$ cat src/rtl/fft_pkg.sv
// Shared FFT types, sizes, twiddles and the bit-reversal index helper.
// Used by fft_sample_loader (FFT_BITREV_EN selects DIT input order).
package fft_pkg;

  localparam int DATA_W_DEF = 16;
  localparam int N_PT_DEF   = 16;
  localparam int LOG2_N     = $clog2(N_PT_DEF);

  typedef logic signed [DATA_W_DEF-1:0] sample_t;

  typedef enum logic {
    IDLE = 1'b0,
    FILL = 1'b1
  } ld_state_t;

  // Q15 twiddles W16^k = cos - j*sin, k = 0..7
  localparam sample_t TW_RE [0:7] = '{
    16'sd32767, 16'sd30273, 16'sd23170, 16'sd12539,
    16'sd0, -16'sd12539, -16'sd23170, -16'sd30273
  };
  localparam sample_t TW_IM [0:7] = '{
    16'sd0, -16'sd12539, -16'sd23170, -16'sd30273,
    -16'sd32767, -16'sd30273, -16'sd23170, -16'sd12539
  };

  function automatic int unsigned bitrev(
    input int unsigned k,
    input int unsigned bits
  );
    int unsigned r;
    r = 0;
    for (int i = 0; i < 32; i++) begin
      if (i < bits) r[bits-1-i] = k[i];
    end
    return r;
  endfunction

endpackage

$ cat src/rtl/fft_sample_loader.sv
// Double-banked frame collector feeding the FFT x_re_i / valid_i.
// Define FFT_BITREV_EN to store arrival index k at bitrev(k).
module fft_sample_loader
  import fft_pkg::*;
#(
  parameter int DATA_W = DATA_W_DEF,
  parameter int N_PT   = N_PT_DEF
) (
  input  logic                     clk_i,
  input  logic                     rst_ni,
  input  logic                     in_valid_i,
  input  logic [DATA_W-1:0]        in_data_i,
  output logic                     in_ready_o,
  input  logic                     clear_i,
  output logic [DATA_W-1:0]        frame_o [0:N_PT-1],
  output logic                     frame_valid_o,
  output logic [$clog2(N_PT):0]    count_o
);

  localparam int IDX_W = $clog2(N_PT);
  localparam int CNT_W = IDX_W + 1;
  localparam logic [CNT_W-1:0] LAST = CNT_W'(N_PT - 1);

  ld_state_t         state_q, state_d;
  logic [CNT_W-1:0]  count_q, count_d;
  logic [DATA_W-1:0] fill_q [0:N_PT-1];
  logic [DATA_W-1:0] fill_d [0:N_PT-1];
  logic [DATA_W-1:0] out_q  [0:N_PT-1];
  logic [DATA_W-1:0] out_d  [0:N_PT-1];
  logic              fv_q, fv_d;
  logic              accept;
  logic              last;
  logic [IDX_W-1:0]  wr_idx;

  assign in_ready_o    = rst_ni & ~clear_i;
  assign accept        = in_valid_i & in_ready_o;
  assign last          = (state_q == FILL) && (count_q == LAST);
  assign frame_o       = out_q;
  assign frame_valid_o = fv_q;
  assign count_o       = count_q;

`ifdef FFT_BITREV_EN
  assign wr_idx = IDX_W'(bitrev(32'(count_q), IDX_W));
`else
  assign wr_idx = count_q[IDX_W-1:0];
`endif

  always_comb begin
    state_d = state_q;
    count_d = count_q;
    fill_d  = fill_q;
    out_d   = out_q;
    fv_d    = 1'b0;
    if (clear_i) begin
      state_d = IDLE;
      count_d = '0;
    end else if (accept) begin
      fill_d[wr_idx] = in_data_i;
      if (last) begin
        // hand the completed bank over, including this sample
        out_d   = fill_d;
        state_d = IDLE;
        count_d = '0;
        fv_d    = 1'b1;
      end else begin
        state_d = FILL;
        count_d = count_q + 1'b1;
      end
    end
  end

  always_ff @(posedge clk_i or negedge rst_ni) begin
    if (!rst_ni) begin
      state_q <= IDLE;
      count_q <= '0;
      fill_q  <= '{default: '0};
      out_q   <= '{default: '0};
      fv_q    <= 1'b0;
    end else begin
      state_q <= state_d;
      count_q <= count_d;
      fill_q  <= fill_d;
      out_q   <= out_d;
      fv_q    <= fv_d;
    end
  end

endmodule

$ cat config.mk
export PLATFORM = ihp-sg13g2
export DESIGN_NAME = fft_sample_loader
export DESIGN_NICKNAME = d
export VERILOG_FILES = /design/src/rtl/fft_pkg.sv /design/src/rtl/fft_sample_loader.sv
export SDC_FILE = /design/constraint.sdc
export NUM_CORES = 1
export LEC_CHECK = 0
export ABC_AREA = 1
export BUFFER_PORTS_ARGS = -buffer_cell sg13g2_buf_2
export CORE_MARGIN = 20
export CORE_UTILIZATION = 30
export CTS_CLUSTER_DIAMETER = 50
export DETAILED_ROUTE_END_ITERATION = 12
export GPL_TIMING_DRIVEN = 0
export PLACE_DENSITY = 0.46
export SYNTH_ARGS = -nofsm -noshare
export SYNTH_HDL_FRONTEND = slang
export SYNTH_SLANG_ARGS = --single-unit
$ cat constraint.sdc
create_clock -name clk_i -period 1.35 [get_ports clk_i]
set_input_delay 0.0675 -clock clk_i [delete_from_list [all_inputs] [get_ports clk_i]]
set_output_delay 0.0675 -clock clk_i [all_outputs]
set_load 0.03 [all_outputs]
# ---- Word level (Yosys, flattened, before mapping)
# Index checks and enable logic that the tools add are counted.
dict set report classes {
  n_addsub 1
  magnitude_cmp 2
  n_eq_ne 1
  n_mux 12
  n_bitwise 4
  n_reduce_logical 5
}
# cell count
set op_table {}
lappend op_table {{256-bit bitwise mux} 1}
lappend op_table {{16-bit demux with 4-bit select} 1}
lappend op_table {{16-bit 2-to-1 mux} 1}
lappend op_table {{5-bit 2-to-1 mux} 3}
lappend op_table {{1-bit 2-to-1 mux} 6}
lappend op_table {{5-bit by 1-bit adder with 5-bit output, second input constant} 1}
lappend op_table {{5-bit by 4-bit == test with 1-bit output, second input constant} 1}
lappend op_table {{5-bit >= comparator, second input constant} 1}
lappend op_table {{5-bit by 1-bit < comparator with 1-bit output, second input constant} 1}
lappend op_table {{4-bit NOT with 5-bit output} 1}
lappend op_table {{3-bit AND reduction} 1}
lappend op_table {{1-bit AND} 2}
lappend op_table {{1-bit logical AND} 2}
lappend op_table {{2-bit AND reduction} 1}
lappend op_table {{2-bit nonzero test} 1}
lappend op_table {{1-bit NOT} 1}
dict set report word_totals {
  reg_bits 519
  in_bits 20
  out_inout_bits 263
  wordCells 60
}

# ---- Logic depth before layout (Yosys ltp)
# Gate-level depths: netlist of the first run.
dict set report depth {
  depth_word 6
  depth_mapped 11
}

# ---- Worst setup path after synthesis of the first run
# Ideal clock, no wire load.
dict set report synth_path {
  kind {flip-flop to flip-flop}
  from {reg count_q[0] (netlist: count_o[0])}
  to {reg out_q (netlist bit frame_o[100])}
  setup_ns 0.117
  t_arrival_ns 1.158
  required_time_ns 1.233
  path_slack_ns 0.075
  path_stages_with_launch 12
  path_buffers 5
  period_less_slack_ns 1.275
  path_cell_list {dfrbpq_1 buf_8 nand2_2 nor2_2 buf_8 nand3_1 nor2_2 buf_8 buf_16 buf_16 nand2_2 nand2_1}
}
dict set report synth_between {
  elab_chain_cells 6
  word_cells_on_any_way 10
  cone_classes {2 x order compare; 1 x eq/ne; 3 x mux; 1 x bitwise; 3 x reduce/logical}
}
# element line_no
set synth_lines {}
lappend synth_lines {{from (decl)} fft_sample_loader.sv:25} ;# logic [CNT_W-1:0] count_q, count_d;
lappend synth_lines {{from (signal assigned)} fft_sample_loader.sv:81} ;# count_q <= count_d;
lappend synth_lines {{4-bit NOT with 5-bit output (implied by the code)} fft_sample_loader.sv:58} ;# fill_d[wr_idx] = in_data_i;
lappend synth_lines {{5-bit >= comparator (implied by the code) / 5-bit by 1-bit < comparator with 1-bit output (equally long branches)} fft_sample_loader.sv:58}
lappend synth_lines {{1-bit logical AND (implied by the code)} fft_sample_loader.sv:58}
lappend synth_lines {{16-bit 2-to-1 mux (implied by the code)} fft_sample_loader.sv:58}
lappend synth_lines {{16-bit demux with 4-bit select} fft_sample_loader.sv:58}
lappend synth_lines {{256-bit bitwise mux} fft_sample_loader.sv:58}
lappend synth_lines {{to (signal assigned)} fft_sample_loader.sv:83} ;# out_q <= out_d;
lappend synth_lines {{to (decl)} fft_sample_loader.sv:28} ;# logic [DATA_W-1:0] out_q [0:N_PT-1];
# Parallel ways exist; a longest one is shown, timed or not.
# A chain may end at the register's enable or synchronous reset.

# ---- Final worst setup path of the first run
dict set report layout_path {
  from {reg count_q[1] (netlist: count_o[1])}
  to {reg out_q (netlist bit frame_o[107])}
}
# Same word-level chain as after synthesis.

==> results.py, run 1 <==
metrics = {
    "status": {
        "status": "finished with violations",
        "violations": "max-fanout violations, negative setup slack",
    },
    "final_layout": {
        "final_core_util_pct": 41.3,
        "design_area_um2": 60900,
        "area_growth_syn_to_layout_pct": 35.8,
        "register_area_um2": 25400,
        "drive_gt1_share_pct": 30.8,
        "fin_nets": 3656,
        "multi_input_area_um2": 16900,
        "n_fill_cell": 9027,
        "final_common_cell": "nand2_1",
        "final_cell_mix": "1480 x nand2_1, 515 x dfrbpq_1, 423 x buf_2, 316 x nand2_2, 254 x buf_1",
    },
    "place": {
        "port_buffers": 281,
        "place_congestion": 0.526,
        "dpl.hpwl_um": 95200,
        "post-place-ws_ns": -2.50,
        "placed_area_um2": 49400,
    },
    "clock_network": {
        "cts.htree.levels": 4,
        "clk_pin_slew_ns": 0.02,
        "cts_buffers": 115,
        "clkLatencyLatePin_ns": 0.37,
        "cts_root_buffer": "buf_16",
        "cts_tree": "built",
        "clockBufferDepth": 3,
        "cts_sinks": 519,
    },
    "worst_hold_path": {
        "hp-class": "in -> async",
    },
    "setup_path": {
        "critical-path-slowest-cell": "dfrbpq_2",
        "reg2reg_depth": 13,
        "r2r-end": "frame_o[107]$_DFFE_PN0P_",
        "cp-end-kind": "flop",
        "path_cells": "nand2_2 > nor2_2 > nand3_1 > nor2_2 > buf_8 > buf_16 > buf_8 > buf_16 > buf_8 > buf_16 > buf_16 > nand2_2 > nand2_2",
        "start_kind": "flop",
        "required_ns": 1.60,
        "arrival_ns": 1.62,
        "worstSetupPathType": "reg -> reg",
        "crit_top_cell": "buf_16",
        "r2r-start": "count_o[1]$_DFFE_PN0P_",
        "slowest_delay_ns": 0.21,
        "r2r_slack_ns": -0.02,
        "worstPathMaxFanout": 8,
    },
    "synthesis": {
        "syn-instance-count": 2844,
        "yosys.area.top_type": "dfrbpq_1",
        "avgSynthCellArea_um2": 15.8,
        "synthTopCellsByArea": "dfrbpq_1 57%, nand2_1 26%, o21ai_1 4.9%",
        "synth_area_um2": 44900,
        "yosysSeqAreaShare_pct": 56.7,
        "synthXorXnorAreaFrac_pct": 0.0324,
        "ys_types": 18,
        "synth_comb_area_leader": "simple AND/OR/NAND/NOR gates",
        "synth-simple-area-share_pct": 31.3,
        "synth_top_area_share_pct": 56.7,
        "ys_warn_count": 1,
        "synth_compound_area_share_pct": 5.34,
        "yosys_register_bits": 519,
        "muxShareOfSynthArea_pct": 0,
        "synth_ff_type": "dfrbpq_1",
        "syn-num-nets": 2864,
    },
    "sta": {
        "tns_ns": -0.101,
        "setup_viol": 13,
        "period_needed_ns": 1.37,
        "skew_ns": 0.0240,
        "max_slew_margin_pct": 79.2,
        "finalCritPeriodShare_pct": 101,
        "drv_fanout": 2,
        "setup_slack_ns": -0.0172,
        "hold_violations": 0,
        "drv_slew": 0,
        "fmax_ghz": 0.731,
        "tightest_slew_ns": 0.522,
        "rsz0062_at_grt": "yes",
        "worst_hold_slack_ns": 0.0499,
    },
    "grt": {
        "grt_start_max_net_pins": 17,
        "grt_usage_pct": 8.65,
        "grt-ovfl-total": 0,
        "grt_pass1_vias": 22086,
        "antenna_found_initial": 1,
        "grt_first_pass_wirelength_um": 178000,
    },
    "floorplanning": {
        "dieWidth_um": 427,
        "die_h_um": 427,
        "coreArea_um2": 148000,
        "io_pins": 283,
        "die-area_um2": 182000,
        "placementRows": 101,
        "tap_cells": 0,
        "start_util_pct": 30.4,
    },
    "job": {
        "drv_cap": 0,
    },
    "routing": {
        "dr.first_iter.drc_count": 888,
        "wl_um": 125000,
        "drtAntennaViolNets": 0,
        "vias_per_cell": 5.74,
        "drc": 0,
        "wl_per_cell_um": 33.5,
        "firstDrtPassIters": 4,
        "via_count": 21411,
    },
    "power_and_ir_drop": {
        "p_leak_nw": 5910,
        "peakVddDrop_mv": 30.6,
        "p_per_area_nw_per_um2": 859,
    },
}
## metal layers
layer	GRT usage, %	wire (um)
Metal2	20.4	64300
Metal3	14.7	58200
Metal4	0.0547	2200
Metal5	0	4
## cell type report
| type | instances | area share (%) |
|---|---|---|
| antenna | 1 | 0.00894 |
| buffer | 192 | 5.04 |
| clock buffer | 158 | 11.1 |
| clock inverter | 49 | 0.596 |
| inverter | 28 | 0.262 |
| multi-input combinational | 2096 | 27.8 |
| sequential | 519 | 41.8 |
| timing repair buffer | 684 | 13.5 |
## metrics by stage
step	power, mW	std cells
after floorplan	27.5	2844
after global placement	29.4	3125
after detailed placement	29.3	3396
after CTS	52.0	3688
after global routing	53.9	3727
final	52.3	3727
## Yosys cell counts, types with 3 or more instances
master    instances
a21oi_1          21
buf_1            50
buf_16           26
buf_2           108
buf_4            12
buf_8             5
dfrbpq_1        519
inv_1            27
nand2_1        1594
nand2_2         202
nand3_1           3
nor2_1           22
nor2_2            6
o21ai_1         243
## cells by family after synthesis
group	count (synthesis)
AND/OR/NAND/NOR	1831
AO/OA/AOI/OAI	264
XOR/XNOR	1
buffers and inverters	229
flip-flops	519
## registers in the layout, summed over array words and instances (netlist names)
signal,count
fill_q,256
frame_o,256
state_q,1
count_o,5
frame_valid_o,1
## critical path, delay by kind of cell, from the launching register on
kind	cells	cell delay (ns)
and+or+nand+nor	6	0.53
buffers and inverters	7	0.52
DFF	1	0.21
## power breakdown
part / internal, mW / switching, mW / total, mW
Combinational: 2.04 / 3.27 / 5.32
Sequential: 23.8 / 0.720 / 24.5
Clock: 16.0 / 6.42 / 22.5
## timing repair
| action | CTS | global route |
|---|---|---|
| gates cloned | 0 | 0 |
| gates resized for setup | 248 | 303 |
| hold buffers | 1 | 0 |
| pin swaps | 24 | 57 |
| setup buffers | 95 | 53 |
| setup endpoints to repair | 541 | 483 |
| endpoints found under the hold margin | 3 | 0 |
## worst max-delay path by stage
stage                     slack, ns                   start                        to
final                         -0.02  count_o[1]$_DFFE_PN0P_  frame_o[107]$_DFFE_PN0P_
after global routing          -0.11  count_o[0]$_DFFE_PN0P_    fill_q[35]$_DFFE_PN0P_
after CTS                     -0.06  count_o[2]$_DFFE_PN0P_  frame_o[208]$_DFFE_PN0P_
after detailed placement      -2.50                  rst_ni   frame_o[21]$_DFFE_PN0P_
after global placement        -6.51                  rst_ni   fill_q[207]$_DFFE_PN0P_
after floorplan                0.08  count_o[0]$_DFFE_PN0P_  frame_o[100]$_DFFE_PN0P_
(Power assumes the default switching activity.)
==> run 2, diff against run 1 <==
--- a/config.mk
+++ b/config.mk
@@ -12,7 +12,6 @@
 export CTS_CLUSTER_DIAMETER = 50
 export DETAILED_ROUTE_END_ITERATION = 12
 export GPL_TIMING_DRIVEN = 0
-export PLACE_DENSITY = 0.46
 export SYNTH_ARGS = -nofsm -noshare
 export SYNTH_HDL_FRONTEND = slang
 export SYNTH_SLANG_ARGS = --single-unit
==> results.py, run 2 (same netlist as run 1, synthesis figures left out) <==
metrics = {
    "status": {
        "status": "finished with violations",
        "violations": "max-fanout violations, negative setup slack",
    },
    "floorplanning": {
        "die-area_um2": 182000,
        "start_util_pct": 30.4,
        "dieWidth_um": 427,
        "tap_cells": 0,
        "die_h_um": 427,
        "coreArea_um2": 148000,
        "placementRows": 101,
        "io_pins": 283,
    },
    "clock_network": {
        "cts.htree.levels": 4,
        "cts_buffers": 116,
        "cts_tree": "built",
        "cts_sinks": 519,
        "clkLatencyLatePin_ns": 0.37,
        "clockBufferDepth": 3,
        "cts_root_buffer": "buf_16",
        "clk_pin_slew_ns": 0.02,
    },
    "grt": {
        "grt_usage_pct": 8.63,
        "grt_use_metal2_pct": 19.3,
        "grt_pass1_vias": 21790,
        "antenna_found_initial": 0,
        "grt_busiest_layer": "Metal2",
        "grt_first_pass_wirelength_um": 176000,
        "grt-ovfl-total": 0,
        "grtUsagemetal3_pct": 15.3,
        "grt_start_max_net_pins": 17,
        "metal4_usage_pct": 0.241,
    },
    "final_layout": {
        "fin_nets": 3615,
        "drive_gt1_share_pct": 30.2,
        "register_area_um2": 25400,
        "area_growth_syn_to_layout_pct": 33.4,
        "final_common_cell": "nand2_1",
        "design_area_um2": 59800,
        "multi_input_area_um2": 16800,
        "final_core_util_pct": 40.6,
        "antennaDiodeCount": 0,
        "final_cell_mix": "1509 x nand2_1, 515 x dfrbpq_1, 440 x buf_2, 287 x nand2_2, 243 x o21ai_1",
        "n_fill_cell": 8965,
    },
    "setup_path": {
        "path_buf_inv": 6,
        "start_kind": "flop",
        "r2r_slack_ns": -0.02,
        "worstPathMaxFanout": 8,
        "worstSetupPathType": "reg -> reg",
        "path_cells": "buf_8 > nand2_2 > nor2_2 > nand3_1 > nor2_2 > buf_8 > buf_16 > buf_16 > buf_16 > buf_16 > nand2_2 > nand2_2",
        "cp-end-kind": "flop",
        "arrival_ns": 1.61,
        "crit_family": "buffers and inverters",
        "required_ns": 1.59,
        "slowest_delay_ns": 0.19,
        "critical-path-slowest-cell": "dfrbpq_2",
        "crit_top_cell": "buf_16",
    },
    "place": {
        "placed_area_um2": 49400,
        "port_buffers": 281,
        "dpl.hpwl_um": 93900,
        "place_congestion": 0.519,
    },
    "routing": {
        "firstDrtPassIters": 5,
        "metal2Wirelength_um": 61200,
        "via_count": 21250,
        "vias_per_cell": 5.77,
        "dr.first_iter.drc_count": 1212,
        "wl_per_cell_um": 34.0,
        "wl_metal3_um": 60800,
        "drc": 0,
        "wl_metal4_um": 3050,
        "drtAntennaViolNets": 0,
        "wl_um": 125000,
    },
    "worst_hold_path": {
        "hp-class": "in -> async",
    },
    "power_and_ir_drop": {
        "peakVddDrop_mv": 24.0,
        "total_power_mw": 52.1,
        "p_per_area_nw_per_um2": 871,
        "p_leak_nw": 5980,
    },
    "sta": {
        "hold_violations": 0,
        "setup_slack_ns": -0.0241,
        "skew_ns": 0.0201,
        "max_slew_margin_pct": 81.3,
        "period_needed_ns": 1.37,
        "drv_slew": 0,
        "rsz0062_at_grt": "yes",
        "fmax_ghz": 0.728,
        "finalCritPeriodShare_pct": 102,
        "setup_viol": 33,
        "worst_hold_slack_ns": 0.124,
        "tightest_slew_ns": 0.469,
        "drv_fanout": 1,
    },
    "job": {
        "drv_cap": 0,
    },
}
[run 2: changes by cell type in the layout (fill, tap and decap cells not counted), moves of 4 or more]
cell,before,now
inv_2,24,18
a21oi_2,2,6
inv_4,11,16
buf_2,423,440
a21oi_1,19,15
nand2_2,316,287
buf_8,87,72
buf_1,254,222
buf_4,62,67
buf_16,207,193
nand2_1,1480,1509
[run 2: what timing repair did]
action / CTS / global route
gates resized for setup: 249 / 209
setup endpoints to repair: 528 / 489
setup buffers: 44 / 50
pin swaps: 19 / 43
hold endpoints to repair: 3 / 0
hold buffers: 1 / 0
[run 2: layout make-up]
class                   count  area share [%]
plain buffers             190            4.96
clock buffers             161            11.3
clock inverters            46           0.604
inverters                  28           0.270
multi-input cells        2096            28.1
flip-flops and latches    519            42.5
repair buffers            644            12.3
[run 2: power by group]
group          internal (mW)  switching (mW)
sequential              23.8           0.706
clock                   16.1            6.47
combinational           1.82            3.22
[run 2: path summary, 6_finish.rpt]
check | startpoint | to | depth (start not counted)
worst max-delay path | count_o[0]$_DFFE_PN0P_ | frame_o[106]$_DFFE_PN0P_ | 12
worst max register to register | count_o[0]$_DFFE_PN0P_ | frame_o[106]$_DFFE_PN0P_ | 12
max in group asynchronous | rst_ni | fill_q[73]$_DFFE_PN0P_ | 6
worst min register to register | frame_o[171]$_DFFE_PN0P_ | frame_o[171]$_DFFE_PN0P_ | 2
worst min-delay path | rst_ni | frame_o[1]$_DFFE_PN0P_ | 4
min in group clk_i | in_data_i[15] | frame_o[111]$_DFFE_PN0P_ | 5
[run 2: through the flow]
step / setup slack, ns / std cells / setup TNS, ns
after global placement: -6.17 / 3125 / -5996.39
after global routing: -0.101 / 3684 / -9.84
after CTS: -0.0531 / 3642 / -0.423
after detailed placement: -2.36 / 3394 / -943.50
after floorplan: 0.0751 / 2844 / 0
final: -0.0241 / 3684 / -0.324
[run 2: tightest hold or removal path: stages]
cell and delay [ns]:
buf_8 0.06, buf_16 0.08, buf_16 0.07, buf_8 0.08
[run 2: routing by layer]
| metal | part of all wire, % | vias to the layer above |
|---|---|---|
| Metal4 | 2.4 | 4 |
| Metal5 | 0.073 | - |
| Metal1 | - | 10789 |
| Metal2 | 49 | 10054 |
| Metal3 | 49 | 403 |
==> run 3, diff against run 2 <==
--- a/config.mk
+++ b/config.mk
@@ -8,7 +8,7 @@
 export ABC_AREA = 1
 export BUFFER_PORTS_ARGS = -buffer_cell sg13g2_buf_2
 export CORE_MARGIN = 20
-export CORE_UTILIZATION = 30
+export CORE_UTILIZATION = 35
 export CTS_CLUSTER_DIAMETER = 50
 export DETAILED_ROUTE_END_ITERATION = 12
 export GPL_TIMING_DRIVEN = 0
==> results.py, run 3 (same netlist as run 1, synthesis figures left out) <==
metrics = {
    "routing": {
        "via_count": 21090,
        "metal2Wirelength_um": 57700,
        "vias_per_cell": 5.82,
        "wl_per_cell_um": 32.8,
        "dr.first_iter.drc_count": 931,
        "drtAntennaViolNets": 0,
        "firstDrtPassIters": 4,
        "drc": 0,
        "wl_um": 119000,
        "wl_metal3_um": 57600,
        "wl_metal4_um": 3770,
    },
    "final_layout": {
        "final_common_cell": "nand2_1",
        "antennaDiodeCount": 0,
        "fin_nets": 3579,
        "area_growth_syn_to_layout_pct": 30.1,
        "drive_gt1_share_pct": 28.9,
        "final_cell_mix": "1512 x nand2_1, 515 x dfrbpq_1, 431 x buf_2, 284 x nand2_2, 243 x o21ai_1",
    },
    "sta": {
        "fmax_ghz": 0.742,
        "tightest_slew_ns": 0.522,
        "skew_ns": 0.00828,
        "drv_fanout": 1,
        "max_slew_margin_pct": 79.2,
        "drv_slew": 0,
        "rsz0062_at_grt": "yes",
        "finalCritPeriodShare_pct": 99.8,
        "setup_viol": 0,
        "hold_violations": 0,
        "period_needed_ns": 1.35,
        "worst_hold_slack_ns": 0.0888,
    },
    "setup_path": {
        "worstSetupPathType": "reg -> reg",
        "arrival_ns": 1.57,
        "required_ns": 1.58,
        "worstPathMaxFanout": 8,
        "cp-end-kind": "flop",
        "start_kind": "flop",
    },
    "floorplanning": {
        "die_h_um": 398,
        "die-area_um2": 158000,
        "io_pins": 283,
        "coreArea_um2": 127000,
        "tap_cells": 0,
        "start_util_pct": 35.3,
        "placementRows": 94,
        "dieWidth_um": 398,
    },
    "clock_network": {
        "clk_pin_slew_ns": 0.02,
        "cts_tree": "built",
        "clkLatencyLatePin_ns": 0.35,
        "cts_root_buffer": "buf_16",
        "cts_buffers": 109,
        "cts.htree.levels": 4,
        "cts_sinks": 519,
        "clockBufferDepth": 3,
    },
    "place": {
        "port_buffers": 281,
        "place_congestion": 0.515,
        "dpl.hpwl_um": 90200,
    },
    "grt": {
        "grt_pass1_vias": 21474,
        "grt_first_pass_wirelength_um": 169000,
        "antenna_found_initial": 0,
        "grt_usage_pct": 9.50,
        "grt_start_max_net_pins": 17,
        "grt-ovfl-total": 0,
    },
    "status": {
        "status": "finished with violations",
        "violations": "max-fanout violations",
    },
    "power_and_ir_drop": {
        "p_leak_nw": 4750,
        "peakVddDrop_mv": 23.4,
        "p_per_area_nw_per_um2": 843,
        "total_power_mw": 49.2,
    },
    "worst_hold_path": {
        "hp-class": "in -> async",
    },
    "job": {
        "drv_cap": 0,
    },
}
[run 3: layout make-up]
| type | count | area, um2 |
|---|---|---|
| timing repair buffer | 610 | 6780 |
| inverter | 28 | 156 |
| clock buffer | 138 | 5850 |
| clock inverter | 40 | 288 |
| buffer | 195 | 3040 |
| fill | 7458 | 68700 |
| multi-input combinational | 2096 | 16800 |
| sequential | 519 | 25400 |
[run 3: final timing paths]
path / from / to / slack, ns / cells past startpoint
min in group clk_i: in_valid_i / fill_q[34]$_DFFE_PN0P_ / 0.26 / 8
max in group asynchronous: rst_ni / fill_q[77]$_DFFE_PN0P_ / 0.23 / 6
min: rst_ni / frame_o[220]$_DFFE_PN0P_ / 0.09 / 3
max reg2reg: count_o[1]$_DFFE_PN0P_ / frame_o[87]$_DFFE_PN0P_ / 0.002 / 11
min reg2reg: frame_o[100]$_DFFE_PN0P_ / frame_o[100]$_DFFE_PN0P_ / 0.29 / 2
max: count_o[1]$_DFFE_PN0P_ / frame_o[87]$_DFFE_PN0P_ / 0.002 / 11
[run 3: what timing repair did]
action                                  CTS  global route
endpoints found under the setup margin  543           468
hold buffers                              2             0
gates resized for setup                 183           224
pin swaps                                10            34
endpoints found under the hold margin     2             0
setup buffers                            30            27
[run 3: routing by layer]
metal   vias to the layer above  GRT usage [%]  part of all wire, %
Metal1                    10732              -                    -
Metal2                     9863           21.7                   48
Metal3                      491           16.6                   48
Metal4                        4          0.153                  3.2
Metal5                        -              0                0.020
[run 3: critical path, stage by stage, from the launching register on]
cell and delay [ns]:
dfrbpq_2 0.21, nand2_2 0.10, nor2_2 0.09, nand3_1 0.13, nor2_2 0.09, buf_8 0.11
buf_16 0.08, buf_16 0.10, buf_16 0.08, buf_4 0.12, nand2_2 0.08, nand2_1 0.04
[run 3: metrics by stage]
| stage | worst slack (ns) | util (%) | std cells | area (um2) | setup TNS [ns] |
|---|---|---|---|---|---|
| floorplan | 0.0751 | - | 2844 | 44900 | 0 |
| global placement | -6.23 | 37.3 | 3125 | 47400 | -6017.62 |
| detailed placement | -2.13 | 38.9 | 3397 | 49400 | -887.60 |
| CTS | -0.0100 | 44.6 | 3602 | 56600 | -0.0587 |
| global route | -0.107 | 45.9 | 3626 | 58300 | -8.90 |
| finish | 0.00204 | 45.9 | 3626 | 58300 | 0 |
[run 3: where the power goes]
group          switching, mW  internal (mW)
logic                   3.16           1.63
clock network           5.90           13.9
registers              0.715           23.8
total                   9.77           39.4
